[config.mk]
export PLATFORM = ihp-sg13g2
export DESIGN_NAME = in1_debouncer
export DESIGN_NICKNAME = d
export VERILOG_FILES = /design/src/rtl/in1_debouncer_pkg.sv /design/src/rtl/sync_2ff.sv /design/src/rtl/in1_debouncer.sv
export SDC_FILE = /design/constraint.sdc
export NUM_CORES = 1
export LEC_CHECK = 0
export BUFFER_PORTS_ARGS = -buffer_cell sg13g2_buf_2
export CAP_MARGIN = 20
export CELL_PAD_IN_SITES_DETAIL_PLACEMENT = 1
export CELL_PAD_IN_SITES_GLOBAL_PLACEMENT = 2
export CORE_AREA = 18 18 81 84
export DETAILED_ROUTE_END_ITERATION = 8
export DIE_AREA = 0 0 99 102
export GPL_TIMING_DRIVEN = 0
export PLACE_DENSITY = 0.42
export SYNTH_ARGS = -nofsm -noshare
export SYNTH_HDL_FRONTEND = slang
export SYNTH_SLANG_ARGS = --single-unit
[constraint.sdc]
create_clock -name CLK -period 1.22 [get_ports CLK]
set_input_delay 0.061 -clock CLK [delete_from_list [all_inputs] [get_ports CLK]]
set_output_delay 0.061 -clock CLK [all_outputs]
set_load 0.005 [all_outputs]
[src/rtl/in1_debouncer_pkg.sv]
// Shared types and constants for the In1 debouncer: FSM state encoding,
// the minimum legal debounce length and the glitch counter geometry.
package in1_debouncer_pkg;

    typedef enum logic [1:0] {
        S_LOW    = 2'b00,
        S_CHK_HI = 2'b01,
        S_HIGH   = 2'b10,
        S_CHK_LO = 2'b11
    } state_t;

    localparam int DEBOUNCE_MIN = 2;
    localparam int GLITCH_W     = 8;
    localparam logic [GLITCH_W-1:0] GLITCH_MAX = 8'd255;

    function automatic logic [GLITCH_W-1:0] glitch_sat_inc(input logic [GLITCH_W-1:0] val);
        return (val == GLITCH_MAX) ? val : val + 1'b1;
    endfunction

endpackage

[src/rtl/sync_2ff.sv]
// Two-flop synchroniser for an asynchronous single-bit input; both flops
// clear to 0 on the active-low asynchronous reset.
module sync_2ff (
    input  logic CLK,
    input  logic RST,
    input  logic d,
    output logic q
);

    logic s1;

    always_ff @(posedge CLK or negedge RST) begin
        if (!RST) begin
            s1 <= 1'b0;
            q  <= 1'b0;
        end else begin
            s1 <= d;
            q  <= s1;
        end
    end

endmodule

[src/rtl/in1_debouncer.sv]
// Synchronises and debounces the raw In1 input, emitting rise/fall pulses.
// Define IN1_DEBOUNCER_GLITCH_CNT_EN to add the saturating GlitchCnt output.
//
// state    | meaning
// ---------+-------------------------------------------------
// S_LOW    | output low, synchronised input low
// S_CHK_HI | output low, counting consecutive high samples
// S_HIGH   | output high, synchronised input high
// S_CHK_LO | output high, counting consecutive low samples
module in1_debouncer
    import in1_debouncer_pkg::*;
#(
    parameter int DEBOUNCE_CYCLES = 4
) (
    input  logic CLK,
    input  logic RST,
    input  logic RawIn,
    output logic Out1,
    output logic RisePulse,
    output logic FallPulse
`ifdef IN1_DEBOUNCER_GLITCH_CNT_EN
    ,
    output logic [GLITCH_W-1:0] GlitchCnt
`endif
);

    localparam int CNT_W = $clog2(DEBOUNCE_CYCLES);
    localparam logic [CNT_W-1:0] CNT_LAST = CNT_W'(DEBOUNCE_CYCLES - 1);

    generate
        if (DEBOUNCE_CYCLES < DEBOUNCE_MIN || DEBOUNCE_CYCLES > 65535) begin : g_bad_param
            $error("in1_debouncer: DEBOUNCE_CYCLES must be in 2..65535");
        end
    endgenerate

    logic       s2;
    state_t     state;
    logic [CNT_W-1:0] cnt;

    sync_2ff u_sync (
        .CLK (CLK),
        .RST (RST),
        .d   (RawIn),
        .q   (s2)
    );

    // cnt counts samples already seen at the new level, so the edge that
    // sees the D-th matching sample is the one where cnt == D-1.
    always_ff @(posedge CLK or negedge RST) begin
        if (!RST) begin
            state     <= S_LOW;
            cnt       <= '0;
            Out1      <= 1'b0;
            RisePulse <= 1'b0;
            FallPulse <= 1'b0;
        end else begin
            RisePulse <= 1'b0;
            FallPulse <= 1'b0;
            case (state)
                S_LOW: begin
                    if (s2) begin
                        state <= S_CHK_HI;
                        cnt   <= CNT_W'(1);
                    end
                end
                S_CHK_HI: begin
                    if (!s2) begin
                        state <= S_LOW;
                    end else if (cnt == CNT_LAST) begin
                        state     <= S_HIGH;
                        Out1      <= 1'b1;
                        RisePulse <= 1'b1;
                    end else begin
                        cnt <= cnt + 1'b1;
                    end
                end
                S_HIGH: begin
                    if (!s2) begin
                        state <= S_CHK_LO;
                        cnt   <= CNT_W'(1);
                    end
                end
                S_CHK_LO: begin
                    if (s2) begin
                        state <= S_HIGH;
                    end else if (cnt == CNT_LAST) begin
                        state     <= S_LOW;
                        Out1      <= 1'b0;
                        FallPulse <= 1'b1;
                    end else begin
                        cnt <= cnt + 1'b1;
                    end
                end
                default: begin
                    state <= S_LOW;
                    Out1  <= 1'b0;
                end
            endcase
        end
    end

`ifdef IN1_DEBOUNCER_GLITCH_CNT_EN
    logic abort;

    assign abort = (state == S_CHK_HI && !s2) || (state == S_CHK_LO && s2);

    always_ff @(posedge CLK or negedge RST) begin
        if (!RST) begin
            GlitchCnt <= '0;
        end else if (abort) begin
            GlitchCnt <= glitch_sat_inc(GlitchCnt);
        end
    end
`endif

endmodule

[ihp-sg13g2_excerpts/config.mk]
# Some lines of ihp-sg13g2/config.mk
# A value set with ?= is a default, which the design's own settings replace.
export DONT_USE_CELLS += \
sg13g2_lgcp_1 \
sg13g2_sighold \
sg13g2_slgcp_1 \
sg13g2_dfrbp_2
export MIN_ROUTING_LAYER    ?= Metal2
export MAX_ROUTING_LAYER    ?= Metal5
[ihp-sg13g2_excerpts/tech.lef]
# Some lines of ihp-sg13g2/lef/sg13g2_tech.lef
LAYER Metal2
  TYPE ROUTING ;
  DIRECTION VERTICAL ;
  PITCH 0.48 ;
  WIDTH 0.20 ;
END Metal2
LAYER Metal3
  TYPE ROUTING ;
  DIRECTION HORIZONTAL ;
  PITCH 0.42 ;
  WIDTH 0.20 ;
END Metal3
LAYER Metal4
  TYPE ROUTING ;
  DIRECTION VERTICAL ;
  PITCH 0.48 ;
  WIDTH 0.20 ;
END Metal4
LAYER Metal5
  TYPE ROUTING ;
  DIRECTION HORIZONTAL ;
  PITCH 0.42 ;
  WIDTH 0.20 ;
END Metal5
# Some lines of ihp-sg13g2/lef/sg13g2_stdcell.lef
SITE CoreSite
  CLASS CORE ;
  SIZE 0.48 BY 3.78 ;
END CoreSite
[ihp-sg13g2_excerpts/setRC.tcl]
# Some lines of ihp-sg13g2/setRC.tcl
# Resistance in kohm and capacitance in pF, per um of wire. Final timing uses extracted values instead.
set_layer_rc -layer Metal2 -resistance 2.53519E-03 -capacitance 1.69121E-04
set_layer_rc -layer Metal3 -resistance 1.54329E-03 -capacitance 1.82832E-04
set_layer_rc -layer Metal4 -resistance 6.31424E-04 -capacitance 1.66454E-04
set_layer_rc -layer Metal5 -resistance 6.84051E-04 -capacitance 8.57431E-05
set_wire_rc -signal -resistance 2.07259E-03 -capacitance 1.73072E-04
set_wire_rc -clock -resistance 2.48603E-03 -capacitance 1.44812E-04
[ihp-sg13g2_excerpts/cells.lib]
/* Excerpt of the cell library that the flow read, with its values unchanged. Cells: for some kinds
   of gate, the type with the most instances after synthesis of the first run. It also covers part
   of the worst setup path after synthesis of the first run. Delay tables are given for some arcs of
   that path. The other tables are samples, cut to their first index points. Everything else is left
   out. */
/* ihp-sg13g2/lib/sg13g2_stdcell_typ_1p20V_25C.lib */
library (sg13g2_stdcell_typ_1p20V_25C) {
  delay_model : table_lookup;
  capacitive_load_unit (1,pf);
  leakage_power_unit : "1pW";
  time_unit : "1ns";
  voltage_unit : "1V";
  nom_temperature : 25;
  nom_voltage : 1.2;
  operating_conditions (sg13g2_stdcell_typ_1p20V_25C) {
    process : 1;
    temperature : 25;
    voltage : 1.2;
  }
  power_lut_template (POWER_7x7ds1) {
    variable_1 : input_transition_time;
    variable_2 : total_output_net_capacitance;
  }
  lu_table_template (TIMING_DELAY_7x7ds1) {
    variable_1 : input_net_transition;
    variable_2 : total_output_net_capacitance;
  }
  power_lut_template (passive_POWER_7x1ds1) {
    variable_1 : input_transition_time;
  }
  cell (sg13g2_a21oi_1) {
    area : 9.072;
    cell_leakage_power : 114.477;
    pin (Y) {
      direction : "output";
      function : "!((A1*A2)+B1)";
      timing () {
        related_pin : "A1";
        timing_sense : negative_unate;
        timing_type : combinational;
        cell_fall (TIMING_DELAY_7x7ds1) {
          index_1 ("0.0186, 0.0966, 0.174, 0.3294, 0.6408, 1.263, 2.5074");
          index_2 ("0.001, 0.0234, 0.039, 0.0648, 0.108, 0.18, 0.3");
          values ( \
            "0.0394872, 0.134277, 0.198303, 0.303911, 0.480465, 0.77393, 1.26324", \
            "0.0686326, 0.176287, 0.240891, 0.346468, 0.522885, 0.816986, 1.30587", \
            "0.0868663, 0.213236, 0.281434, 0.38842, 0.564757, 0.85844, 1.34795", \
            "0.112125, 0.271752, 0.351187, 0.467424, 0.647851, 0.941855, 1.43065", \
            "0.147382, 0.359059, 0.459309, 0.598676, 0.801644, 1.10879, 1.59943", \
            "0.194549, 0.483526, 0.615471, 0.796653, 1.04631, 1.40214, 1.92879", \
            "0.256659, 0.649864, 0.832757, 1.07519, 1.40579, 1.85542, 2.48437" \
          );
        }
      }
      internal_power () {
        related_pin : "B1";
        rise_power (POWER_7x7ds1) {
          index_1 ("0.0186, 0.0966, 0.174");
          index_2 ("0.001, 0.0234");
          values ( \
            "0.00220478, 0.00264468", \
            "0.00214634, 0.00240001", \
            "0.00229774, 0.00232475" \
          );
        }
      }
    }
    pin (A1) {
      direction : "input";
      capacitance : 0.00301392;
    }
    pin (A2) {
      direction : "input";
      capacitance : 0.00304949;
    }
    pin (B1) {
      direction : "input";
      capacitance : 0.00287829;
    }
  }
  cell (sg13g2_and2_1) {
    area : 9.072;
    pin (X) {
      direction : "output";
      function : "(A*B)";
      timing () {
        related_pin : "B";
        timing_sense : positive_unate;
        timing_type : combinational;
        cell_rise (TIMING_DELAY_7x7ds1) {
          index_1 ("0.0186, 0.0966, 0.174, 0.3294, 0.6408, 1.263, 2.5074");
          index_2 ("0.001, 0.0234, 0.039, 0.0648, 0.108, 0.18, 0.3");
          values ( \
            "0.0708644, 0.139707, 0.183297, 0.254913, 0.374553, 0.573992, 0.906072", \
            "0.101782, 0.171414, 0.21506, 0.286705, 0.406499, 0.60576, 0.938076", \
            "0.12286, 0.19369, 0.237393, 0.309169, 0.428788, 0.628273, 0.960245", \
            "0.153264, 0.226618, 0.270243, 0.341977, 0.461873, 0.661303, 0.993491", \
            "0.194895, 0.275986, 0.319144, 0.390797, 0.510158, 0.709518, 1.04161", \
            "0.249501, 0.343695, 0.388548, 0.460117, 0.57928, 0.778562, 1.11102", \
            "0.321032, 0.436225, 0.485923, 0.559083, 0.679413, 0.879465, 1.2122" \
          );
        }
      }
    }
    pin (A) {
      direction : "input";
      capacitance : 0.00254256;
    }
    pin (B) {
      direction : "input";
      capacitance : 0.00253612;
    }
  }
  cell (sg13g2_dfrbpq_1) {
    area : 48.9888;
    cell_leakage_power : 510.516;
    pin (Q) {
      direction : "output";
      function : "IQ";
      timing () {
        related_pin : "CLK";
        timing_sense : non_unate;
        timing_type : rising_edge;
        cell_rise (TIMING_DELAY_7x7ds1) {
          index_1 ("0.0186, 0.0966, 0.174, 0.3294, 0.6408, 1.263, 2.5074");
          index_2 ("0.001, 0.0234, 0.039, 0.0648, 0.108, 0.18, 0.3");
          values ( \
            "0.156312, 0.221556, 0.264872, 0.336742, 0.456284, 0.655461, 0.98727", \
            "0.193883, 0.259702, 0.303134, 0.374646, 0.494267, 0.693571, 1.02603", \
            "0.219552, 0.28525, 0.328671, 0.400172, 0.519756, 0.718981, 1.05283", \
            "0.258003, 0.323679, 0.367198, 0.438686, 0.558207, 0.75734, 1.0894", \
            "0.313349, 0.378983, 0.422406, 0.494019, 0.613563, 0.812697, 1.14462", \
            "0.389671, 0.455303, 0.498808, 0.570266, 0.689911, 0.889149, 1.22102", \
            "0.492522, 0.55849, 0.601935, 0.673454, 0.793027, 0.992345, 1.32417" \
          );
        }
      }
    }
    pin (CLK) {
      direction : "input";
      capacitance : 0.00276968;
      internal_power () {
        rise_power (passive_POWER_7x1ds1) {
          index_1 ("0.0186, 0.0966");
          values ( \
            "0.0110468, 0.0106605" \
          );
        }
      }
    }
    pin (D) {
      direction : "input";
      capacitance : 0.00141962;
    }
    pin (RESET_B) {
      direction : "input";
      capacitance : 0.00508666;
    }
    ff (IQ,IQN) {
      clear : "RESET_B'";
      clocked_on : "CLK";
      next_state : "D";
    }
  }
  cell (sg13g2_inv_1) {
    area : 5.4432;
    cell_leakage_power : 63.0032;
    pin (Y) {
      direction : "output";
      function : "!(A)";
    }
    pin (A) {
      direction : "input";
      capacitance : 0.00286745;
    }
  }
}
Word-level counts from Yosys, hierarchy flattened
Cells that the tools add are included.
{"block": "word_totals", "elab_cells": 47, "in_bits": 3, "output_inout_bits": 3, "regBits": 9}
{"block": "op_classes", "n_mux": 22, "eq_ne": 12, "n_addsub": 1, "n_reduce_logical": 5}
{"op": "$mux W2", "n": 10}
{"op": "$pmux W2 S4", "n": 2}
{"op": "$mux W1", "n": 9}
{"op": "$ne A2 B2 Y1 const B", "n": 4}
{"op": "$reduce_and A4 Y1", "n": 2}
{"op": "$eq A2 B2 Y1 const B", "n": 3}
{"op": "$reduce_and A5 Y1", "n": 1}
{"op": "$ne A2 B1 Y1 const B", "n": 2}
{"op": "$ne A3 B2 Y1 const B", "n": 1}
{"op": "$ne A3 B3 Y1 const B", "n": 1}
{"op": "$add A2 B1 Y2 const B", "n": 1}
{"op": "$eq A2 B1 Y1 const B", "n": 1}
{"op": "$logic_not A2 Y1", "n": 1}
{"op": "$pmux W1 S2", "n": 1}
{"op": "$reduce_bool A2 Y1", "n": 1}

Depth between registers and ports, before layout
Gate-level depths: netlist of the first run.
{"block": "logic_depth", "ltp_word": 4, "mapped_depth": 3, "depth_no_buf": 3}

Hierarchy
Synthesis of the first run repeated with hierarchy kept, for this count alone.
{"block": "hier_totals", "hier_cells": 26, "area_unflattened_um2": 611.5}
{"module": "in1_debouncer", "seq_area_each_um2": 342.9, "cells_per_inst": 24, "n_inst": 1, "area_per_inst_um2": 513.5}
{"module": "sync_2ff", "seq_area_each_um2": 98.0, "cells_per_inst": 2, "n_inst": 1, "area_per_inst_um2": 98.0}

Worst setup path before layout of the first run
Ideal clock, no wire load.
{"block": "synth_path", "path_type": "flip-flop to flip-flop", "start": "register state[1]", "end": "register cnt[0]", "path_slack_ns": 0.555, "arrival_time_ns": 0.543, "path_stages_with_launch": 4, "setup_time_ns": 0.122, "period_less_slack_ns": 0.665, "required_ns": 1.098, "n_path_buf": 0, "cell_sequence": "dfrbpq_1 -> xor2_1 -> and2_1 -> a21oi_1"}
{"block": "synth_between", "elab_chain_len": 3, "word_cells_on_any_way": 10, "classes_between": "7 x eq/ne; 1 x mux; 2 x reduce/logical"}
{"element": "start: declaration", "line": "in1_debouncer.sv:37", "rtl": "state_t state;"}
{"element": "start signal: assignment", "line": "in1_debouncer.sv:51", "rtl": "state <= S_LOW;"}
{"element": "start signal: assignment", "line": "in1_debouncer.sv:62", "rtl": "state <= S_CHK_HI;"}
{"element": "start signal: assignment", "line": "in1_debouncer.sv:68", "rtl": "state <= S_LOW;"}
{"element": "$eq A2 B2 Y1, or another cell as far along", "line": "in1_debouncer.sv:59", "rtl": "case (state)"}
{"element": "$ne A2 B2 Y1 (no line) or $ne A2 B1 Y1 (tied branches)"}
{"element": "$reduce_and A4 Y1 (no line)"}
{"element": "end signal: assignment", "line": "in1_debouncer.sv:74", "rtl": "cnt <= cnt + 1'b1;"}
{"element": "end signal: assignment", "line": "in1_debouncer.sv:91", "rtl": "cnt <= cnt + 1'b1;"}
{"element": "end: declaration", "line": "in1_debouncer.sv:38", "rtl": "logic [CNT_W-1:0] cnt;"}
Parallel ways exist; a longest one is shown, timed or not.
A chain may end at the register's enable or synchronous reset.

Worst setup path after layout of the first run
{"block": "layout_path", "start": "register cnt[0]", "end": "register Out1"}
{"block": "layout_between", "elab_chain_len": 3, "word_cells_on_any_way": 4, "classes_between": "3 x eq/ne; 1 x reduce/logical"}
{"element": "$eq A2 B2 Y1 *", "line": "in1_debouncer.sv:69, in1_debouncer.sv:86"}
{"element": "$ne A2 B2 Y1 (no line)"}
{"element": "$reduce_and A5 Y1 (no line) *"}
{"element": "end signal: assignment", "line": "in1_debouncer.sv:71", "rtl": "Out1 <= 1'b1;"}
{"element": "end signal: assignment", "line": "in1_debouncer.sv:88", "rtl": "Out1 <= 1'b0;"}
{"element": "end signal: assignment", "line": "in1_debouncer.sv:96", "rtl": "Out1 <= 1'b0;"}
{"element": "end: declaration", "line": "in1_debouncer.sv:18", "rtl": "output logic Out1,"}
Every way passes the cells marked *; elsewhere a longest branch is shown, timed or not.

The excerpt's cells in the synthesized netlist of the first run
{"cell": "dfrbpq_1", "n": 9, "total_area_um2": 440.9}
{"cell": "a21oi_1", "n": 3, "total_area_um2": 27.2}
{"cell": "inv_1", "n": 3, "total_area_um2": 16.3}
{"cell": "and2_1", "n": 2, "total_area_um2": 18.1}
{"cell": "types not in the excerpt (8)", "n": 11, "total_area_um2": 108.9}
{"cell": "all cells", "n": 28, "total_area_um2": 611.5}

Slew, load and delay along the worst setup path after synthesis of the first run
Ideal clock, no wire load.
{"block": "synth_launch", "path_type": "flip-flop to flip-flop", "launch_clock_arrival_ns": 0.0000}
{"cell": "dfrbpq_1", "pins": "CLK -> Q", "edge_in_out": "rise -> rise", "input_transition_ns": 0.0000, "fanout": 4, "load_cap_pF": 0.0174, "arc_delay_ns": 0.1949, "out_arrival_ns": 0.1949}
{"cell": "xor2_1", "pins": "A -> X", "edge_in_out": "rise -> rise", "input_transition_ns": 0.0799, "fanout": 5, "load_cap_pF": 0.0144, "arc_delay_ns": 0.1803, "out_arrival_ns": 0.3752}
{"cell": "and2_1", "pins": "B -> X", "edge_in_out": "rise -> rise", "input_transition_ns": 0.1476, "fanout": 1, "load_cap_pF": 0.0030, "arc_delay_ns": 0.1219, "out_arrival_ns": 0.4971}
{"cell": "a21oi_1", "pins": "A1 -> Y", "edge_in_out": "rise -> fall", "input_transition_ns": 0.0295, "fanout": 1, "load_cap_pF": 0.0014, "arc_delay_ns": 0.0454, "out_arrival_ns": 0.5425}
{"block": "synth_capture", "arrival_time_ns": 0.5425, "required_ns": 1.0977, "path_slack_ns": 0.5552}

==> out/results.ini, run 1 <==
[global_routing]
antenna_found_initial = 0
grt_pass1_vias = 258
grt_usage_pct = 1.60
grt_pass1_wl_mm = 1.54
grt_max_degree = 9
overflow = 0

[sta]
period_needed_ns = 0.807
worstMarginPinSlew_ns = 0.246
timing.fmax_mhz = 1240
skew_ns = 0.000701
fanout_violations = 0
rsz0062_at_grt = false
hold_violations = 0
finalSetupViolations = 0
tns_ns = 0
slew_violations = 0
relSlewSlack_pct = 90.2
period_share_pct = 66.2

[power_and_ir_drop]
ir_worst_vdd_uv = 1970
p_sw_uw = 174
p_sw_share_pct = 22.3
combinationalPowerShare_pct = 17.3
p_leak_uw = 0.205
power_uw = 783
p_seq_share_pct = 68.0
p_int_uw = 608
p_per_area_nw_per_um2 = 1100
p_clk_share_pct = 14.7

[die]
initial_utilization_pct = 15.2
die-area_um2 = 10100
die_h_um = 102
ios = 6
core_um2 = 4010
rows = 17
tap_cells = 0
die_x_um = 99

[cts]
cts.path.max_buffers = 2
cts_tree = built
cts_setup_buffers = 0
cts_buffers = 3
clock-root-buffer = buf_2
htree_levels = 1
clock_sinks = 9
clkTransAtPathRegs_ns = 0.05
clk_latency_ns = 0.16

[place]
dp_cells = 34
gp_congestion = 0.475
portBuffers = 5

[logic_synthesis]
synth_comb_area_leader = simple AND/OR/NAND/NOR gates
yosys-top-cells-area = dfrbpq_1 72%, a21oi_1 4.5%, and2_1 3.0%
yosysMostFrequentCell = dfrbpq_1
synth-simple-area-share_pct = 15.4
yosys_warnings = 1
synthFlopType = dfrbpq_1
synth_compound_area_share_pct = 7.42
synth.avg_cell_area_um2 = 21.8
synth_commonest_cells = 9 x dfrbpq_1, 3 x a21oi_1, 3 x inv_1
yosysTopAreaCell = dfrbpq_1
synth-xor-area-share_pct = 2.37
seq_area_frac_synth_pct = 72.1
ys_ff_latch = 9
muxShareOfSynthArea_pct = 0
syn_inst = 28
synth_nets = 31
synth_cell_types = 12
synth_top_area_share_pct = 72.1
netlist_area_um2 = 611

[drt]
drt_iter0_drc = 19
via_per_inst = 5.36
wl_metal2_um = 506
drtPass1Iterations = 2
detail_route.wl_per_cell_um = 24.7
vias = 209
metal3_length_um = 455
wl_metal4_um = 0
route.detailed.drc = 0
wl_um = 962
drtAntennaViolNets = 0

[setup_path]
arrival_ns = 0.85
end_kind = flip-flop
worstPathRequired_ns = 1.26
cp-start-kind = flip-flop
path_max_fanout = 6
worstSetupPathType = flip-flop to flip-flop

[finish]
final-seq-area_um2 = 441
area_growth_pct = 16.6
finalNetCount = 43
fin_cells = 39
multi_input_area_um2 = 154
drive_gt1_share_pct = 23.1
fillerInstances = 300
antenna_cells = 0

[status]
outcome = finished, final reports clean

[hold_path]
min_path_type = input pin to asynchronous set/reset pin

[flow_run]
drv_cap = 0

-- what timing repair did --
action / CTS / global route
hold buffers: 1 / 0
hold endpoints to repair: 1 / 0
gates resized for setup: 0 / 0
-- flip-flops by register name, indices dropped and copies added, names as in the netlist --
signal	flops
cnt	2
FallPulse	1
state	2
u_sync.s1	1
Out1	1
RisePulse	1
u_sync.q	1
-- cells by family after synthesis --
kind of cell / count (synthesis)
flip-flops: 9
AND/OR/NAND/NOR: 10
buffers and inverters: 3
AO/OA/AOI/OAI: 5
XOR/XNOR: 1
-- routing by layer --
metal / share of wire [%] / global-route usage, %
Metal2: 53 / 3.29
Metal5: 0 / 0
Metal3: 47 / 3.08
Metal4: 0 / 0
-- layout make-up --
| cell class | instances | area share (%) |
|---|---|---|
| Timing Repair Buffer | 7 | 9.67 |
| Multi-Input combinational cell | 16 | 21.6 |
| Inverter | 3 | 2.29 |
| Clock inverter | 1 | 0.763 |
| Sequential cell | 9 | 61.8 |
| Clock buffer | 3 | 3.82 |
-- worst paths after layout --
kind                           start       end  slack (ns)  depth (start not counted)
min in group CLK           u_sync.s1  u_sync.q        0.20                          0
max reg2reg                   cnt[0]      Out1        0.41                          3
min reg2reg                u_sync.s1  u_sync.q        0.20                          0
max in group asynchronous        RST    cnt[1]        0.87                          2
max                           cnt[0]      Out1        0.41                          3
min                              RST  state[0]        0.07                          1
-- cell usage in the layout, fill, tap and decap left out, drive strengths merged --
cell	count
dlygate4sd3	1
o21ai	2
nand2	2
inv	4
nor2	2
nand3b	1
a21oi	3
xor2	1
and2	2
nor3	2
nand3	1
dfrbpq	9
buf	9
-- through the flow --
stage | setup WS (ns) | util, % | area [µm²] | hold slack [ns]
floorplan | 0.555 | - | 611 | 0.0932
global placement | 0.456 | 16.4 | 657 | 0.152
detailed placement | 0.418 | 16.6 | 664 | 0.154
CTS | 0.389 | 17.8 | 713 | 0.0633
global route | 0.328 | 17.8 | 713 | 0.0519
finish | 0.413 | 17.8 | 713 | 0.0686
-- power groups by stage --
stage	registers, µW	clock network (µW)	logic (µW)
6_report	532	115	135
2_1_floorplan	530	0	92.0
4_1_cts	533	123	141
5_1_grt	541	132	158
3_3_place_gp	535	0	126
3_5_place_dp	539	0	137
-- worst max-delay path, cell delays in order, from the launching register on --
cell	delay (ns)
dfrbpq_1	0.22
nand3_1	0.24
nor3_2	0.13
nand3b_1	0.10
No activity file was read; power rests on OpenSTA's default activity.
==> inputs of run 2 (changes only) <==
clock period = 0.8 ns   (was 1.22 ns; I/O delays follow)
==> run 2 against run 1 <==
Sequential share of layout area fell by 3.9 points. Global-route usage rose by 0.073 points. Setup slack got worse by 0.35 ns. Worst hold slack got worse by 0.023 ns. Sequential power is 53% higher. Register-to-register slack lost 0.35 ns. Critical path depth is the same. Critical endpoint is now cnt[1].
==> out/results.ini, run 2 (synthesized netlist as in run 1, its figures left out) <==
[status]
outcome = finished, final reports clean

[cts]
htree_levels = 1
clock_sinks = 9
cts_buffers = 3
cts_tree = built
clkTransAtPathRegs_ns = 0.06
clock-root-buffer = buf_2
cts.path.max_buffers = 2
clk_latency_ns = 0.16

[power_and_ir_drop]
ir_worst_vdd_uv = 5980
p_per_area_nw_per_um2 = 1660
p_leak_uw = 0.202

[flow_run]
drv_cap = 0

[hold_path]
min_path_type = input pin to asynchronous set/reset pin

[drt]
route.detailed.drc = 0
via_per_inst = 5.02
drtAntennaViolNets = 0
detail_route.wl_per_cell_um = 23.2
wl_mm = 1.04
drtPass1Iterations = 2
vias = 226
drt_iter0_drc = 20

[finish]
final_common_cell = buf_2
fin_cells = 45
fin_util_pct = 19.1
final_cell_mix = 8 x buf_2, 7 x dfrbpq_1, 6 x buf_1
fin_area_um2 = 767
finalNetCount = 49
area_growth_pct = 25.5
fillerInstances = 301
largestRegisters = cnt: 2 flops, state: 2 flops
antenna_cells = 0
drive_gt1_share_pct = 26.7

[die]
ios = 6
core_um2 = 4010
die_h_um = 102
die_x_um = 99
die-area_um2 = 10100
initial_utilization_pct = 15.2
tap_cells = 0
rows = 17

[sta]
hold_ws_ns = 0.0457
timing.fmax_mhz = 1360
relSlewSlack_pct = 91.1
period_needed_ns = 0.735
rsz0062_at_grt = false
finalSetupViolations = 0
period_share_pct = 91.8
tns_ns = 0
slew_violations = 0
worstMarginPinSlew_ns = 0.224
hold_violations = 0
fanout_violations = 0
skew_ns = 0.00128

[setup_path]
path_cells = xor2_1 > a21oi_1 > a21oi_1
path_max_fanout = 5
worstSetupPathType = flip-flop to flip-flop
arrival_ns = 0.77
cpPeakStageDelay_ns = 0.21
crit_slowest_cell = dfrbpq_2
path_common_cell = a21oi_1
worstPathRequired_ns = 0.83
end_kind = flip-flop
cp-start-kind = flip-flop

[global_routing]
grt_max_degree = 9
grt_pass1_vias = 268
grt_pass1_wl_mm = 1.63
grt_usage_pct = 1.67
overflow = 0
antenna_found_initial = 0

[place]
portBuffers = 5
placed_cell_area_um2 = 664
dp_cells = 34
gp_congestion = 0.475

[run 2: changes by cell type in the layout (fill, tap and decap cells not counted), sizes merged]
| cell | previous run | this run |
|---|---|---|
| buf | 9 | 15 |
[run 2: layout make-up]
class	instances	area, µm²	area share [%]
flip-flops and latches	9	445	57.9
repair buffers	13	120	15.6
clock inverters	1	5.44	0.709
clock buffers	3	27.2	3.55
inverters	3	16.3	2.13
multi-input cells	16	154	20.1
[run 2: path summary, 6_finish.rpt]
path                       depth (start not counted)  slack (ns)       end  startpoint
max in group asynchronous                          2        0.47      Out1         RST
min in group CLK                                   0        0.20  u_sync.q   u_sync.s1
hold / removal                                     1        0.05  state[0]         RST
hold reg to reg                                    0        0.20  u_sync.q   u_sync.s1
setup / recovery                                   3        0.07    cnt[1]    state[1]
setup reg to reg                                   3        0.07    cnt[1]    state[1]
[run 2: power breakdown]
| part | internal, µW | switching [µW] | total [µW] |
|---|---|---|---|
| Combinational | 145 | 140 | 285 |
| Sequential | 763 | 51.4 | 815 |
| Clock | 78.3 | 99.9 | 178 |
| Total | 986 | 291 | 1280 |
[run 2: metrics by stage]
step / power [µW] / setup slack [ns]
finish: 1280 / 0.0653
global route: 1360 / 0.00190
CTS: 1270 / 0.0129
detailed placement: 1030 / -0.00184
global placement: 1010 / 0.0362
floorplan: 949 / 0.135
[run 2: worst max-delay path: cells and delay by family, from the launching register on]
family | cells | cell delay (ns)
flops | 1 | 0.21
compound gates | 2 | 0.19
xor+xnor | 1 | 0.21
[run 2: timing repair]
action / 4_1_cts / 5_1_grt
hold buffers: 1 / 0
pin swaps: 2 / 2
setup buffers: 4 / 2
gates resized for setup: 0 / 2
hold endpoints to repair: 1 / 0
endpoints found under the setup margin: 2 / 3
[run 2: per-layer routing]
layer   track usage (%)  routed length [µm]
Metal5                0                   0
Metal4                0                   0
Metal3             3.08                 457
Metal2             3.62                 586
==> inputs of run 3 (changes only) <==
GPL_TIMING_DRIVEN = default   (was 0)
==> run 3 against run 2 <==
Clock power hardly changed. Setup slack about the same. Sequential share of layout area up 2.7 points. Critical path type unchanged. Largest power group unchanged. Clock skew rose by 0.0039 ns. Routed wire length grew 0.38%. Maximum frequency hardly changed. Global-route usage is essentially flat. Flip-flop and latch count did not move.
==> out/results.ini, run 3 (synthesized netlist as in run 1, its figures left out) <==
[setup_path]
arrival_ns = 0.77
end_kind = flip-flop
cp_num_cells = 4
path_cells = xor2_1 > buf_1 > nor2_1 > a21oi_1
cpPeakStageDelay_ns = 0.22
cp-start-kind = flip-flop
reg2reg_depth = 4
crit_slowest_cell = dfrbpq_2
path_max_fanout = 4
worstSetupPathType = flip-flop to flip-flop
path_buf_inv = 1
timing.rr.start = state[1]
crit_start = state[1]
worstPathRequired_ns = 0.84
cp_top_family = flip-flops
rrSetupSlack_ns = 0.07

[finish]
antenna_cells = 0
area_growth_pct = 19.9
drive_gt1_share_pct = 29.3
final_cell_mix = 9 x buf_2, 7 x dfrbpq_1, 4 x inv_1
largestRegisters = cnt: 2 flops, state: 2 flops
final_common_cell = buf_2
finalNetCount = 45

[global_routing]
grt_max_degree = 9
overflow = 0
grt_pass1_wl_mm = 1.62
grt_usage_pct = 1.71
grt_pass1_vias = 262
antenna_found_initial = 0

[place]
portBuffers = 5
gp_congestion = 0.475
hpwl_um = 788

[sta]
fanout_violations = 0
worstMarginPinSlew_ns = 0.222
rsz0062_at_grt = false
tns_ns = 0
period_needed_ns = 0.735
relSlewSlack_pct = 91.2
hold_violations = 0
finalSetupViolations = 0
hold_ws_ns = 0.0367
period_share_pct = 91.9
timing.fmax_mhz = 1360
skew_ns = 0.00520
slew_violations = 0

[drt]
drt_iter0_drc = 2
wl_metal2_um = 576
drtAntennaViolNets = 0
drtPass1Iterations = 3
wl_mm = 1.05
detail_route.wl_per_cell_um = 25.6
route.detailed.drc = 0
via_per_inst = 5.54
metal3_length_um = 468
vias = 227
wl_metal4_um = 3

[power_and_ir_drop]
p_leak_uw = 0.205
p_clk_share_pct = 14.2
p_sw_uw = 279
p_int_uw = 951
p_per_area_nw_per_um2 = 1680
p_sw_share_pct = 22.7
ir_worst_vdd_uv = 3490
p_seq_share_pct = 66.6
combinationalPowerShare_pct = 19.2

[die]
rows = 17
die_x_um = 99
die_h_um = 102
core_um2 = 4010
initial_utilization_pct = 15.2
ios = 6
die-area_um2 = 10100
tap_cells = 0

[cts]
cts.path.max_buffers = 2
cts_buffers = 3
htree_levels = 1
clk_latency_ns = 0.16
clock-root-buffer = buf_2
cts_tree = built
clkTransAtPathRegs_ns = 0.06
clock_sinks = 9

[hold_path]
min_path_type = input pin to asynchronous set/reset pin

[flow_run]
drv_cap = 0

[status]
outcome = finished, final reports clean

-- run 3: worst paths after layout --
kind | to
max | cnt[0]
min | u_sync.s1
max reg2reg | cnt[0]
min reg2reg | u_sync.q
max in group asynchronous | cnt[0]
min in group CLK | u_sync.q
-- run 3: metrics by stage --
step | total power [µW] | area (µm²) | utilization [%] | setup slack [ns] | instances
floorplan | 949 | 611 | - | 0.135 | 28
global placement | 1010 | 671 | 16.7 | 0.105 | 35
detailed placement | 1050 | 671 | 16.7 | 0.0352 | 35
CTS | 1230 | 720 | 18.0 | 0.0131 | 40
global route | 1310 | 733 | 18.3 | 0.00963 | 41
finish | 1230 | 733 | 18.3 | 0.0651 | 41
-- run 3: power groups by stage --
stage / sequential (µW) / clock, µW / combinational, µW
2_1_floorplan: 809 / 0 / 140
4_1_cts: 817 / 185 / 223
6_report: 819 / 175 / 236
3_5_place_dp: 826 / 0 / 219
5_1_grt: 830 / 205 / 272
3_3_place_gp: 817 / 0 / 193
-- run 3: area by class of cell --
class | count | area [µm²]
fill | 300 | 3280
clock inverter | 1 | 5.44
multi-input combinational | 16 | 154
timing repair buffer | 9 | 85.3
clock buffer | 3 | 27.2
inverter | 3 | 16.3
sequential | 9 | 445
-- run 3: repair_timing --
item	CTS	global route
endpoints found under the setup margin	0	3
setup buffers	0	1
resized for setup	0	3
endpoints found under the hold margin	1	0
hold buffers	1	0
-- run 3: per-layer routing --
layer,global-route usage (%),part of all wire (%),vias up
Metal5,0,0,-
Metal1,-,-,124
Metal2,3.86,55,101
Metal3,3.05,45,2
Metal4,0,0.29,0
